File: config.mk
export PLATFORM = asap7
export DESIGN_NAME = rx_char_parser
export DESIGN_NICKNAME = d
export VERILOG_FILES = /design/src/rtl/rx_pkg.sv /design/src/rtl/rx_fifo.sv /design/src/rtl/rx_char_parser.sv
export SDC_FILE = /design/constraint.sdc
export NUM_CORES = 1
export LEC_CHECK = 0
export BUFFER_PORTS_ARGS = -buffer_cell BUFx2_ASAP7_75t_R
export CORE_MARGIN = 3
export CORE_UTILIZATION = 45
export CORNER = WC
export CTS_CLUSTER_SIZE = 30
export DETAILED_ROUTE_END_ITERATION = 12
export PLACE_DENSITY = 0.6
export SETUP_SLACK_MARGIN = 15.0
export SLEW_MARGIN = 10
export SYNTH_ARGS = -nofsm -noshare
export SYNTH_HDL_FRONTEND = slang
export SYNTH_SLANG_ARGS = --single-unit
File: constraint.sdc
# times in ps, capacitances in fF
create_clock -name rxClk -period 550 [get_ports rxClk]
set_input_delay 82.5 -clock rxClk [delete_from_list [all_inputs] [get_ports rxClk]]
set_output_delay 82.5 -clock rxClk [all_outputs]
set_load 3 [all_outputs]
File: src/rtl/rx_pkg.sv
// Shared definitions for the data-strobe receive front end: control-code
// values, FIFO marker entries and the character framing state set.
package rx_pkg;

    // Control codes as assembled from the two control bits, bit0 first.
    localparam logic [1:0] CTL_FCT = 2'd0;
    localparam logic [1:0] CTL_EOP = 2'd1;
    localparam logic [1:0] CTL_EEP = 2'd2;
    localparam logic [1:0] CTL_ESC = 2'd3;

    // FIFO entries for packet markers; N-chars are {1'b0, data}.
    localparam logic [8:0] Q_EOP = 9'h100;
    localparam logic [8:0] Q_EEP = 9'h101;

    // Each state names the bit most recently received. DATA0..DATA7 must
    // stay contiguous: the data path steps through them by increment.
    typedef enum logic [3:0] {
        ST_IDLE,
        ST_PAR,
        ST_FLAG,
        ST_CTL0,
        ST_CTL1,
        ST_DATA0,
        ST_DATA1,
        ST_DATA2,
        ST_DATA3,
        ST_DATA4,
        ST_DATA5,
        ST_DATA6,
        ST_DATA7,
        ST_HALT
    } rx_state_e;

endpackage

File: src/rtl/rx_fifo.sv
// Synchronous FIFO with a push/full write side and a pop/valid read side.
// A push while full is accepted only when a pop happens in the same cycle;
// a pop while empty is ignored, so a push into an empty FIFO always lands.
module rx_fifo #(
    parameter int unsigned WIDTH = 9,
    parameter int unsigned DEPTH = 8
) (
    input  logic             clk_i,
    input  logic             rst_i,
    input  logic             push_i,
    input  logic [WIDTH-1:0] data_i,
    output logic             full_o,
    input  logic             pop_i,
    output logic             valid_o,
    output logic [WIDTH-1:0] q_o
);

    localparam int unsigned AW = $clog2(DEPTH);
    localparam int unsigned CW = AW + 1;

    logic [WIDTH-1:0] mem_q [DEPTH];
    logic [AW-1:0]    wr_ptr_q;
    logic [AW-1:0]    rd_ptr_q;
    logic [CW-1:0]    count_q;
    logic             do_push;
    logic             do_pop;

    assign valid_o = (count_q != '0);
    assign full_o  = (count_q == CW'(DEPTH));
    assign do_pop  = pop_i && valid_o;
    assign do_push = push_i && (!full_o || do_pop);
    assign q_o     = valid_o ? mem_q[rd_ptr_q] : '0;

    // Pointer and occupancy bookkeeping; pointers wrap naturally at DEPTH.
    always_ff @(posedge clk_i) begin
        if (rst_i) begin
            wr_ptr_q <= '0;
            rd_ptr_q <= '0;
            count_q  <= '0;
        end else begin
            if (do_push) begin
                wr_ptr_q <= wr_ptr_q + AW'(1);
            end
            if (do_pop) begin
                rd_ptr_q <= rd_ptr_q + AW'(1);
            end
            count_q <= count_q + CW'(do_push) - CW'(do_pop);
        end
    end

    // Storage write; contents need no reset because valid_o gates the head.
    always_ff @(posedge clk_i) begin
        if (do_push) begin
            mem_q[wr_ptr_q] <= data_i;
        end
    end

endmodule

File: src/rtl/rx_char_parser.sv
// Data-strobe receive front end: recovers bits from d/s, frames characters
// LSB first, checks odd parity, detects NULL / escape errors / disconnect and
// queues N-chars plus EOP/EEP markers in a FIFO drained by valid/ready.
// Optional feature macro: RX_TIMECODE_EN adds tick/timeOut for time-codes.
module rx_char_parser
    import rx_pkg::*;
#(
    parameter int unsigned FIFO_DEPTH  = 8,
    parameter int unsigned DISC_CYCLES = 64,
    parameter int unsigned DISC_W      = 8
) (
    input  logic       rxClk,
    input  logic       rxReset,
    input  logic       d,
    input  logic       s,
    output logic [8:0] q,
    output logic       qValid,
    input  logic       qReady,
    output logic       fct,
    output logic       gotNull,
    output logic       parityError,
    output logic       escError,
    output logic       disconnect,
    output logic       overflow
`ifdef RX_TIMECODE_EN
    ,
    output logic       tick,
    output logic [7:0] timeOut
`endif
);

    logic [1:0]        ds_q;
    rx_state_e         state_q,    state_d;
    logic              par_q,      par_d;
    logic              flag_q,     flag_d;
    logic              ctl0_q,     ctl0_d;
    logic [6:0]        data_q,     data_d;
    logic              acc_q,      acc_d;
    logic              prev_par_q, prev_par_d;
    logic              esc_q,      esc_d;
    logic [DISC_W-1:0] disc_cnt_q, disc_cnt_d;
    logic              null_q,     null_d;
    logic              par_err_q,  par_err_d;
    logic              esc_err_q,  esc_err_d;
    logic              disc_q,     disc_d;
    logic              ovf_q,      ovf_d;
    logic              ev_push_q,  ev_push_d;
    logic              ev_fct_q,   ev_fct_d;
    logic [8:0]        ev_data_q,  ev_data_d;
    logic              fct_q;
`ifdef RX_TIMECODE_EN
    logic              ev_tick_q,  ev_tick_d;
    logic              tick_q;
    logic [7:0]        tc_q;
`endif

    logic              ds_edge;
    logic              bit_w;
    logic [1:0]        code_w;
    logic [7:0]        byte_w;
    logic              fifo_full;
    logic              fifo_valid;
    logic              fifo_pop;

    assign ds_edge  = ({d, s} != ds_q);
    assign bit_w    = d;
    assign code_w   = {bit_w, ctl0_q};
    assign byte_w   = {bit_w, data_q};
    assign fifo_pop = fifo_valid && qReady;

    // Framing, parity, escape and disconnect decisions; character-level
    // actions are registered here and applied one cycle later.
    always_comb begin
        state_d    = state_q;
        par_d      = par_q;
        flag_d     = flag_q;
        ctl0_d     = ctl0_q;
        data_d     = data_q;
        acc_d      = acc_q;
        prev_par_d = prev_par_q;
        esc_d      = esc_q;
        disc_cnt_d = disc_cnt_q;
        null_d     = null_q;
        par_err_d  = par_err_q;
        esc_err_d  = esc_err_q;
        disc_d     = disc_q;
        ev_push_d  = 1'b0;
        ev_fct_d   = 1'b0;
        ev_data_d  = '0;
`ifdef RX_TIMECODE_EN
        ev_tick_d  = 1'b0;
`endif
        ovf_d      = ovf_q | (ev_push_q & fifo_full & ~fifo_pop);

        if (state_q != ST_IDLE && state_q != ST_HALT) begin
            if (ds_edge) begin
                disc_cnt_d = '0;
            end else begin
                disc_cnt_d = disc_cnt_q + DISC_W'(1);
                if (disc_cnt_d == DISC_W'(DISC_CYCLES)) begin
                    disc_d  = 1'b1;
                    state_d = ST_HALT;
                end
            end
        end

        if (ds_edge) begin
            unique case (state_q)
                ST_IDLE, ST_CTL1, ST_DATA7: begin
                    par_d   = bit_w;
                    acc_d   = 1'b0;
                    state_d = ST_PAR;
                end
                ST_PAR: begin
                    flag_d = bit_w;
                    if ((prev_par_q ^ par_q ^ bit_w) == 1'b0) begin
                        par_err_d = 1'b1;
                        state_d   = ST_HALT;
                    end else begin
                        state_d = ST_FLAG;
                    end
                end
                ST_FLAG: begin
                    acc_d = bit_w;
                    if (flag_q) begin
                        ctl0_d  = bit_w;
                        state_d = ST_CTL0;
                    end else begin
                        data_d  = {bit_w, data_q[6:1]};
                        state_d = ST_DATA0;
                    end
                end
                ST_CTL0: begin
                    prev_par_d = acc_q ^ bit_w;
                    state_d    = ST_CTL1;
                    if (esc_q) begin
                        esc_d = 1'b0;
                        if (code_w == CTL_FCT) begin
                            null_d = 1'b1;
                        end else begin
                            esc_err_d = 1'b1;
                            state_d   = ST_HALT;
                        end
                    end else begin
                        unique case (code_w)
                            CTL_ESC: esc_d = 1'b1;
                            CTL_FCT: ev_fct_d = null_q;
                            CTL_EOP: begin
                                ev_push_d = null_q;
                                ev_data_d = Q_EOP;
                            end
                            default: begin
                                ev_push_d = null_q;
                                ev_data_d = Q_EEP;
                            end
                        endcase
                    end
                end
                ST_DATA0, ST_DATA1, ST_DATA2,
                ST_DATA3, ST_DATA4, ST_DATA5: begin
                    data_d  = {bit_w, data_q[6:1]};
                    acc_d   = acc_q ^ bit_w;
                    state_d = rx_state_e'(state_q + 4'd1);
                end
                ST_DATA6: begin
                    prev_par_d = acc_q ^ bit_w;
                    state_d    = ST_DATA7;
                    if (esc_q) begin
                        esc_d = 1'b0;
`ifdef RX_TIMECODE_EN
                        ev_tick_d = null_q;
                        ev_data_d = {1'b0, byte_w};
`endif
                    end else begin
                        ev_push_d = null_q;
                        ev_data_d = {1'b0, byte_w};
                    end
                end
                default: begin
                end
            endcase
        end
    end

    // Parser and flag registers plus the one-cycle action stage.
    always_ff @(posedge rxClk) begin
        if (rxReset) begin
            ds_q       <= 2'b00;
            state_q    <= ST_IDLE;
            par_q      <= 1'b0;
            flag_q     <= 1'b0;
            ctl0_q     <= 1'b0;
            data_q     <= '0;
            acc_q      <= 1'b0;
            prev_par_q <= 1'b0;
            esc_q      <= 1'b0;
            disc_cnt_q <= '0;
            null_q     <= 1'b0;
            par_err_q  <= 1'b0;
            esc_err_q  <= 1'b0;
            disc_q     <= 1'b0;
            ovf_q      <= 1'b0;
            ev_push_q  <= 1'b0;
            ev_fct_q   <= 1'b0;
            ev_data_q  <= '0;
            fct_q      <= 1'b0;
        end else begin
            ds_q       <= {d, s};
            state_q    <= state_d;
            par_q      <= par_d;
            flag_q     <= flag_d;
            ctl0_q     <= ctl0_d;
            data_q     <= data_d;
            acc_q      <= acc_d;
            prev_par_q <= prev_par_d;
            esc_q      <= esc_d;
            disc_cnt_q <= disc_cnt_d;
            null_q     <= null_d;
            par_err_q  <= par_err_d;
            esc_err_q  <= esc_err_d;
            disc_q     <= disc_d;
            ovf_q      <= ovf_d;
            ev_push_q  <= ev_push_d;
            ev_fct_q   <= ev_fct_d;
            ev_data_q  <= ev_data_d;
            fct_q      <= ev_fct_q;
        end
    end

`ifdef RX_TIMECODE_EN
    // Time-code delivery, aligned with the FCT pulse timing.
    always_ff @(posedge rxClk) begin
        if (rxReset) begin
            ev_tick_q <= 1'b0;
            tick_q    <= 1'b0;
            tc_q      <= '0;
        end else begin
            ev_tick_q <= ev_tick_d;
            tick_q    <= ev_tick_q;
            if (ev_tick_q) begin
                tc_q <= ev_data_q[7:0];
            end
        end
    end

    assign tick    = tick_q;
    assign timeOut = tc_q;
`endif

    rx_fifo #(
        .WIDTH(9),
        .DEPTH(FIFO_DEPTH)
    ) u_fifo (
        .clk_i  (rxClk),
        .rst_i  (rxReset),
        .push_i (ev_push_q),
        .data_i (ev_data_q),
        .full_o (fifo_full),
        .pop_i  (fifo_pop),
        .valid_o(fifo_valid),
        .q_o    (q)
    );

    assign qValid      = fifo_valid;
    assign fct         = fct_q;
    assign gotNull     = null_q;
    assign parityError = par_err_q;
    assign escError    = esc_err_q;
    assign disconnect  = disc_q;
    assign overflow    = ovf_q;

endmodule

==> flow_summary.yaml, run 1 <==
clock_network:
  clkSlewWorstSetupHoldPaths_ps: 24
  clockBufferDepth: 2
  insertion_delay_ps: 126
  cts_tree: "built"
  cts_root_buf: "BUFx4"
  numClockSinks: 129
  cts-buffers-inserted: 17
  cts_htree_levels: 4
worst_setup_path:
  critPathMaxFanout: 42
  required_ps: 468
  arrival_ps: 502
  start_kind: "flop"
  crit_type: "reg -> out"
  critPathCaptureType: "primary output"
synthesis:
  yosysMostFrequentCell: "DFFHQNx1"
  synth.area.top_cells: "DFFHQNx1 41%, AOI21x1 7.7%, NAND2x1 7.0%, OA211x2 6.4%, AND3x1 6.0%"
  ys_ff_latch: 129
  synth_compound_area_share_pct: 21.8
  synth-async-reset-ratio_pct: 0
  synth_comb_area_leader: "simple AND/OR/NAND/NOR gates"
  yosys_most_used_dff: "DFFHQNx1"
  synth-simple-area-share_pct: 26.0
  yosys.area.top_type_share_pct: 41.3
  synth_xor_area_share_pct: 1.94
  ys_seq_area_share_pct: 41.3
  synthDistinctLibCells: 35
  synth_cells: 709
  syn_area_um2: 91.1
  ys.warnings.count: 1
  syn_nets: 715
  synth_top_cell_by_area: "DFFHQNx1"
  yosys.area_share.adder_pct: 0.224
  avgSynthCellArea_um2: 0.129
  synth_common_cells: "129 x DFFHQNx1, 73 x INVx1, 73 x NAND2x1"
global_routing:
  track_usage_pct: 5.06
  gr-total-overflow: 0
  grt_max_degree: 43
  grt_pass1_vias: 5451
  grt_pass1_wl_um: 2720
floorplan:
  die_x_um: 20.2
  ios: 21
  dieArea_um2: 409
  initial_core_util_pct: 46.6
  die_h_um: 20.2
  num_rows: 51
  core_um2: 196
sta:
  maxSlewHeadroom_pct: 39.1
  worst-slew-pin-transition_ps: 195
  holdWs_ps: 17.0
  clock_skew_ps: 10.7
  rsz0062_at_grt: "yes"
  fin_crit_ps: 585
  setup_viol: 9
  fin_crit_sh_pct: 106
  finalSetupTns_ps: -238
  hold_violations: 0
  timing.fmax_mhz: 1710
  finalWorstSetupSlack_ps: -34.7
  slew_viol_final: 0
drt:
  drtAntennaViolNets: 0
  drt_pass1_iterations: 3
  drt_drc_violations_left: 0
  vias: 5912
  vias_per_cell: 7.15
  wl_um: 1690
  route.m3.wl_um: 854
  drt_iter0_drc: 137
  avgRoutedWirePerCell_um: 2.05
  wl_m4_um: 103
  wl_m2_um: 715
placed_design:
  io_buffers: 20
  preCtsSetupSlack_ps: 72.9
  gp_congestion: 0.512
  hpwl_um: 1190
status:
  status: "finished with violations"
  violations: "negative setup slack"
final_layout:
  final_util_pct: 50.8
  nets: 718
  area_delta_synth_final_pct: 8.99
  drive_gt1_share_pct: 30.6
  diodes: 0
pwr:
  finalPower_mw: 0.670
  power.density_nw_per_um2: 6740
  p_leak_nw: 1270
  ir_worst_vdd_mv: 2.35
hold_path:
  hp-class: "in -> reg"
run:
  max_cap_violations: 0
-- where the power goes --
part	internal, mW	switching, mW	total (mW)
Sequential	0.238	0.0133	0.252
Clock	0.155	0.0982	0.254
Combinational	0.0782	0.0849	0.164
-- critical path, stage by stage (launching register included) --
cell and delay (ps):
DFFHQNx3 102, BUFx10 59, INVx1 21, OA211x2 57, AO21x1 34, OA211x2 48
BUFx2 39
-- metal layers --
layer | up-vias | part of all wire [%] | global-route usage [%]
M7 | - | 0 | 0
M6 | 0 | 0 | 0
M5 | 0 | 1.2 | 0.990
M4 | 31 | 6.1 | 1.87
M3 | 187 | 50 | 10.4
M2 | 3297 | 42 | 11.1
M1 | 2397 | - | -
-- state kept, by name, indices dropped and copies added (netlist names), 2 cells and up, named ones only --
| name | count |
|---|---|
| disc_cnt_q | 8 |
| u_fifo.mem_q | 72 |
| u_fifo.count_q | 4 |
| data_q | 7 |
| u_fifo.rd_ptr_q | 3 |
| u_fifo.wr_ptr_q | 3 |
| state_q | 4 |
| ev_data_q | 9 |
| ds_q | 2 |
-- cell families (layout without fill, tap and decap cells) --
kind of cell | Yosys count | in the layout
flops | 129 | 129
buf+inv | 135 | 151
fa+ha+maj | 1 | 1
xor+xnor | 11 | 11
compound gates | 175 | 175
simple gates | 258 | 258
-- area by class of cell --
cell class,count,area (um2)
Clock buffer,22,4.86
Fill cell,950,96.2
Sequential cell,129,37.6
Multi-Input combinational cell,445,45.6
Timing Repair Buffer,45,3.60
Inverter,74,3.28
Tap cell,102,2.97
Clock inverter,10,1.41
-- what timing repair did --
| action | CTS | global route |
|---|---|---|
| gates resized for setup | 4 | 0 |
| hold buffers | 1 | 1 |
| setup buffers | 3 | 3 |
| setup endpoints to repair | 10 | 10 |
| endpoints found under the hold margin | 1 | 1 |
-- worst paths after layout --
path	from	end	slack, ps	cells after the start
worst min-delay path	s	ds_q[0]$_SDFF_PP0_	17	3
worst max register to register	u_fifo.count_q[0]$_SDFF_PP0_	u_fifo.mem_q[3][2]$_DFFE_PP_	60	8
worst min register to register	ev_fct_q$_SDFF_PP0_	fct$_SDFF_PP0_	72	1
worst max-delay path	flop	q[8]	-35	6
-- metrics by stage --
step                      std cells  area (um2)
after global placement          787        92.4
after CTS                       823        99.0
final                           827        99.3
after global routing            827        99.3
after detailed placement        787        92.4
after floorplan                 709        91.1
-- placed cells by master, fill, tap and decap left out, types with 29 or more instances in the layout --
master,synthesis,final
OA21x2,33,33
AND2x2,29,29
BUFx2,47,39
INVx1,73,71
AND3x1,63,63
AOI21x1,60,60
OR3x1,35,35
DFFHQNx1,129,128
OA211x2,50,50
NAND2x1,73,73
No activity file was read; power rests on OpenSTA's default activity.
==> inputs of run 2 (changes only) <==
--- a/config.mk
+++ b/config.mk
@@ -7,11 +7,11 @@
 export LEC_CHECK = 0
 export BUFFER_PORTS_ARGS = -buffer_cell BUFx2_ASAP7_75t_R
 export CORE_MARGIN = 3
-export CORE_UTILIZATION = 45
+export CORE_UTILIZATION = 51
 export CORNER = WC
 export CTS_CLUSTER_SIZE = 30
 export DETAILED_ROUTE_END_ITERATION = 12
-export PLACE_DENSITY = 0.6
+export PLACE_DENSITY = 0.67
 export SETUP_SLACK_MARGIN = 15.0
 export SLEW_MARGIN = 10
 export SYNTH_ARGS = -nofsm -noshare
==> flow_summary.yaml, run 2 (synthesis gave the netlist of run 1 again) <==
run:
  max_cap_violations: 0
sta:
  fin_crit_sh_pct: 103
  holdWs_ps: 19.8
  hold_violations: 0
  slew_viol_final: 0
  clock_skew_ps: 8.21
  setup_viol: 9
  maxSlewHeadroom_pct: 17.6
  fin_crit_ps: 568
  worst-slew-pin-transition_ps: 264
  finalSetupTns_ps: -125
  finalWorstSetupSlack_ps: -17.7
  timing.fmax_mhz: 1760
  rsz0062_at_grt: "yes"
pwr:
  ir_worst_vdd_mv: 2.03
  power.density_nw_per_um2: 6880
  p_leak_nw: 1280
worst_setup_path:
  crit_slowest_cell: "DFFHQNx3"
  start_kind: "flop"
  r2r_cells: 6
  reg2reg_slack_ps: 77
  cp_slowest_stage_delay_ps: 130
  required_ps: 468
  r2r-start: "u_fifo.count_q[0]$_SDFF_PP0_"
  arrival_ps: 485
  critPathCaptureType: "primary output"
  critPathMaxFanout: 6
  r2r_end: "u_fifo.mem_q[7][7]$_DFFE_PP_"
  path_cells: "BUFx6f, OA211x2, OR3x1, OA211x2, BUFx6f"
  crit_type: "reg -> out"
floorplan:
  dieArea_um2: 375
  die_h_um: 19.4
  ios: 21
  die_x_um: 19.4
  initial_core_util_pct: 52.7
  num_rows: 48
  core_um2: 173
drt:
  avgRoutedWirePerCell_um: 2.02
  route.m3.wl_um: 818
  wl_m2_um: 699
  drt_drc_violations_left: 0
  drtAntennaViolNets: 0
  vias: 5884
  drt_iter0_drc: 124
  wl_um: 1660
  drt_pass1_iterations: 3
  vias_per_cell: 7.16
  wl_m4_um: 116
clock_network:
  clockBufferDepth: 2
  numClockSinks: 129
  cts_htree_levels: 4
  cts-buffers-inserted: 17
  cts_root_buf: "BUFx4"
  cts_tree: "built"
  insertion_delay_ps: 124
  clkSlewWorstSetupHoldPaths_ps: 23
final_layout:
  final_cell_mix: "128 x DFFHQNx1, 73 x NAND2x1, 71 x INVx1"
  final_area_um2: 99.3
  mostFrequentLayoutCell: "DFFHQNx1"
  nets: 719
  diodes: 0
  area_delta_synth_final_pct: 8.96
  stdcell_count: 822
  drive_gt1_share_pct: 30.7
  top_register: "u_fifo.mem_q"
  reg_top3: "u_fifo.mem_q: 72 flops, ev_data_q: 9 flops, disc_cnt_q: 8 flops"
  largest_register_ffs: 72
global_routing:
  track_usage_pct: 5.57
  grt_pass1_wl_um: 2700
  grt_pass1_vias: 5451
  grt_max_degree: 23
  gr-total-overflow: 0
status:
  violations: "negative setup slack"
  status: "finished with violations"
hold_path:
  min_from: "s"
  hp-class: "in -> reg"
  holdPathStages: 3
  hold_end: "ds_q[0]$_SDFF_PP0_"
placed_design:
  hpwl_um: 1230
  place_inst: 784
  preCtsSetupSlack_ps: 77.8
  gp_congestion: 0.532
  io_buffers: 20
  postPlaceCellArea_um2: 92.3
[run 2: cell count changes in the layout (fill, tap and decap cells not counted)]
cell	previous run	this run
CKINVDCx5p33	1	0
BUFx10	20	17
INVx6	3	1
BUFx4f	0	3
INVx5	1	2
BUFx24	2	4
BUFx3	3	1
CKINVDCx6p67	1	0
BUFx6f	2	5
BUFx2	39	40
[run 2: critical path, delay by kind of cell, from the launching register on]
kind | cells | cell delay, ps
flops | 1 | 130
compound gates | 2 | 107
buf+inv | 2 | 74
simple gates | 1 | 49
[run 2: report_power, final]
part | internal, mW | switching (mW)
sequential | 0.238 | 0.0136
combinational | 0.0790 | 0.0837
clock | 0.175 | 0.0923
total | 0.492 | 0.190
[run 2: worst max path at each step]
stage          depth (start not counted)  slack, ps                      endpoint                          from
6_report                               5        -18                          q[8]                          flop
5_1_grt                                6        -36                          q[7]                          flop
4_1_cts                                5        -22                          q[8]                          flop
3_5_place_dp                           6         78                          q[7]                          flop
3_3_place_gp                           6         81                          q[7]                          flop
2_1_floorplan                          9         81  u_fifo.count_q[2]$_SDFF_PP0_  u_fifo.count_q[3]$_SDFF_PP0_
[run 2: stage by stage]
| step | util [%] | total power [mW] |
|---|---|---|
| 2_1_floorplan | - | 0.399 |
| 3_3_place_gp | 53.4 | 0.418 |
| 3_5_place_dp | 53.4 | 0.420 |
| 4_1_cts | 57.4 | 0.687 |
| 5_1_grt | 57.4 | 0.703 |
| 6_report | 57.4 | 0.683 |
[run 2: area by class of cell]
cell class | instances | area (um2)
clock inverters | 7 | 0.612
fillers | 893 | 73.6
flip-flops and latches | 129 | 37.6
repair buffers | 46 | 3.78
well taps | 96 | 2.80
inverters | 74 | 3.28
multi-input cells | 445 | 45.6
clock buffers | 25 | 5.63
[run 2: layer usage]
metal / up-vias / part of all wire [%] / GRT usage, %
M7: - / 0 / 0
M6: 0 / 0 / 0
M5: 0 / 1.4 / 1.26
M4: 27 / 7.0 / 2.16
M3: 231 / 49 / 10.9
M2: 3227 / 42 / 12.7
M1: 2399 / - / -
[run 2: timing repair]
item                                    CTS  global route
endpoints found under the setup margin    9             9
hold endpoints to repair                  2             0
hold buffers                              3             0
gates resized for setup                   9             0
pin swaps                                 1             0
setup buffers                             3             0
==> inputs of run 3 (changes only) <==
--- a/config.mk
+++ b/config.mk
@@ -5,6 +5,7 @@
 export SDC_FILE = /design/constraint.sdc
 export NUM_CORES = 1
 export LEC_CHECK = 0
+export ABC_AREA = 1
 export BUFFER_PORTS_ARGS = -buffer_cell BUFx2_ASAP7_75t_R
 export CORE_MARGIN = 3
 export CORE_UTILIZATION = 51
==> flow_summary.yaml, run 3 <==
hold_path:
  hp-class: "in -> reg"
  min_from: "rxReset"
  holdPathStages: 2
  hold_end: "disc_cnt_q[7]$_SDFFE_PP0P_"
synthesis:
  synth.area.top_cells: "DFFHQNx1 41%, AO21x1 12%, AOI21x1 9.7%, NOR2x1 8.9%, OAI21x1 4.4%"
  synth-async-reset-ratio_pct: 0
  synth_cells: 689
  synthDistinctLibCells: 34
  synth_common_cells: "129 x DFFHQNx1, 125 x AO21x1, 93 x NOR2x1"
  ys_seq_area_share_pct: 41.3
  syn_area_um2: 91.1
  yosysMostFrequentCell: "DFFHQNx1"
  synth_top_cell_by_area: "DFFHQNx1"
  yosys_most_used_dff: "DFFHQNx1"
  avgSynthCellArea_um2: 0.132
  ys_ff_latch: 129
  yosys.area.top_type_share_pct: 41.3
  ys.warnings.count: 1
  syn_nets: 695
floorplan:
  die_x_um: 19.4
  core_um2: 173
  die_h_um: 19.4
  ios: 21
  num_rows: 48
  initial_core_util_pct: 52.7
  dieArea_um2: 375
final_layout:
  area_delta_synth_final_pct: 7.03
  largest_register_ffs: 72
  top_register: "u_fifo.mem_q"
  fillers: 888
  diodes: 0
  nets: 710
  final_cell_mix: "128 x DFFHQNx1, 125 x AO21x1, 93 x NOR2x1"
  reg_top3: "u_fifo.mem_q: 72 flops, ev_data_q: 9 flops, disc_cnt_q: 8 flops"
  final_area_um2: 97.5
  mostFrequentLayoutCell: "DFFHQNx1"
  drive_gt1_share_pct: 16.1
worst_setup_path:
  arrival_ps: 447
  crit_buf_inv: 3
  required_ps: 468
  start_kind: "flop"
  cp_slowest_stage_delay_ps: 99
  crit_family: "compound AO/OA/AOI/OAI gates"
  path_cells: "INVx3, BUFx12f, AO21x1, AO21x1, AO21x1, AOI21x1, BUFx3"
  critPathMaxFanout: 11
  reg2reg_slack_ps: 79
  crit_type: "reg -> out"
  crit_slowest_cell: "DFFHQNx2"
  r2r_cells: 8
  r2r-start: "u_fifo.count_q[0]$_SDFF_PP0_"
  critPathCaptureType: "primary output"
  r2r_end: "u_fifo.mem_q[5][2]$_DFFE_PP_"
  critPathMostFrequentCell: "AO21x1"
sta:
  finalSetupTns_ps: 0
  timing.fmax_mhz: 1890
  slew_viol_final: 0
  clock_skew_ps: 7.69
  rsz0062_at_grt: "yes"
  fin_crit_ps: 530
  worst-slew-pin-transition_ps: 250
  maxSlewHeadroom_pct: 21.9
  holdWs_ps: 10.3
  setup_viol: 0
  hold_violations: 0
  fin_crit_sh_pct: 96.3
pwr:
  power.density_nw_per_um2: 6610
  ir_worst_vdd_mv: 1.77
  p_leak_nw: 1310
clock_network:
  clkSlewWorstSetupHoldPaths_ps: 22
  insertion_delay_ps: 122
  numClockSinks: 129
  cts-buffers-inserted: 17
  clockBufferDepth: 2
  cts_root_buf: "BUFx4"
  cts_htree_levels: 4
  cts_tree: "built"
drt:
  drt_iter0_drc: 39
  vias: 5572
  vias_per_cell: 6.87
  drtAntennaViolNets: 0
  drt_pass1_iterations: 4
  drt_drc_violations_left: 0
  avgRoutedWirePerCell_um: 1.95
  wl_um: 1580
global_routing:
  track_usage_pct: 5.27
  grt_pass1_wl_um: 2600
  grt_pass1_vias: 5373
  gr-total-overflow: 0
  grt_max_degree: 37
placed_design:
  hpwl_um: 1160
  io_buffers: 20
  gp_congestion: 0.531
  postPlaceCellArea_um2: 91.7
run:
  max_cap_violations: 0
status:
  status: "completed"
==> run 3: final cells by class <==
class | instances | area, um2 | area share [%]
multi-input cells | 455 | 45.6 | 46.8
well taps | 96 | 2.80 | 2.87
clock buffers | 27 | 4.62 | 4.74
clock inverters | 3 | 0.219 | 0.224
repair buffers | 40 | 3.72 | 3.81
inverters | 61 | 2.87 | 2.95
flip-flops and latches | 129 | 37.6 | 38.6
==> run 3: power breakdown <==
group	switching (mW)	internal, mW	leakage (nW)	total, mW
combinational	0.103	0.0805	864	0.184
sequential	0.0104	0.235	351	0.246
clock	0.0811	0.133	94.9	0.214
total	0.194	0.449	1310	0.644
==> run 3: what timing repair did <==
| action | 4_1_cts | 5_1_grt |
|---|---|---|
| gates resized for setup | 13 | 14 |
| pin swaps | 0 | 2 |
| hold buffers | 1 | 0 |
| setup endpoints to repair | 9 | 9 |
| setup buffers | 1 | 0 |
| cloned | 0 | 2 |
| endpoints found under the hold margin | 1 | 0 |
==> run 3: worst max path at each step <==
stage / to / slack [ps] / cells after the start
CTS: q[0] / 17 / 7
finish: q[0] / 20 / 7
global route: q[0] / 4 / 7
detailed placement: u_fifo.mem_q[5][4]$_DFFE_PP_ / 89 / 8
global placement: data_q[5]$_SDFFE_PP0P_ / 96 / 7
floorplan: q[7] / 126 / 7
==> run 3: logic make-up after synthesis <==
logic type	share of synthesized area, %
AOI/OAI and AO/OA	27.7
xor gates and xnor gates	1.76
adders and majority gates	0.224
buffers and inverters	8.61
DFF	41.3
and+or+nand+nor	20.4
==> run 3: per-layer routing <==
layer | wire [um] | GRT usage (%) | part of all wire [%]
M5 | 29 | 1.35 | 1.8
M4 | 86 | 1.57 | 5.4
M7 | 0 | 0 | 0
M6 | 0 | 0 | 0
M2 | 656 | 11.6 | 42
M3 | 808 | 10.9 | 51
==> run 3: through the flow <==
stage / util (%) / instances / setup WS, ps / total power [mW]
final: 56.4 / 811 / 20.3 / 0.644
after global routing: 56.4 / 811 / 3.73 / 0.665
after CTS: 56.1 / 809 / 17.1 / 0.641
after global placement: 53.0 / 777 / 96.0 / 0.426
after floorplan: - / 689 / 126 / 0.407
after detailed placement: 53.0 / 777 / 88.9 / 0.428
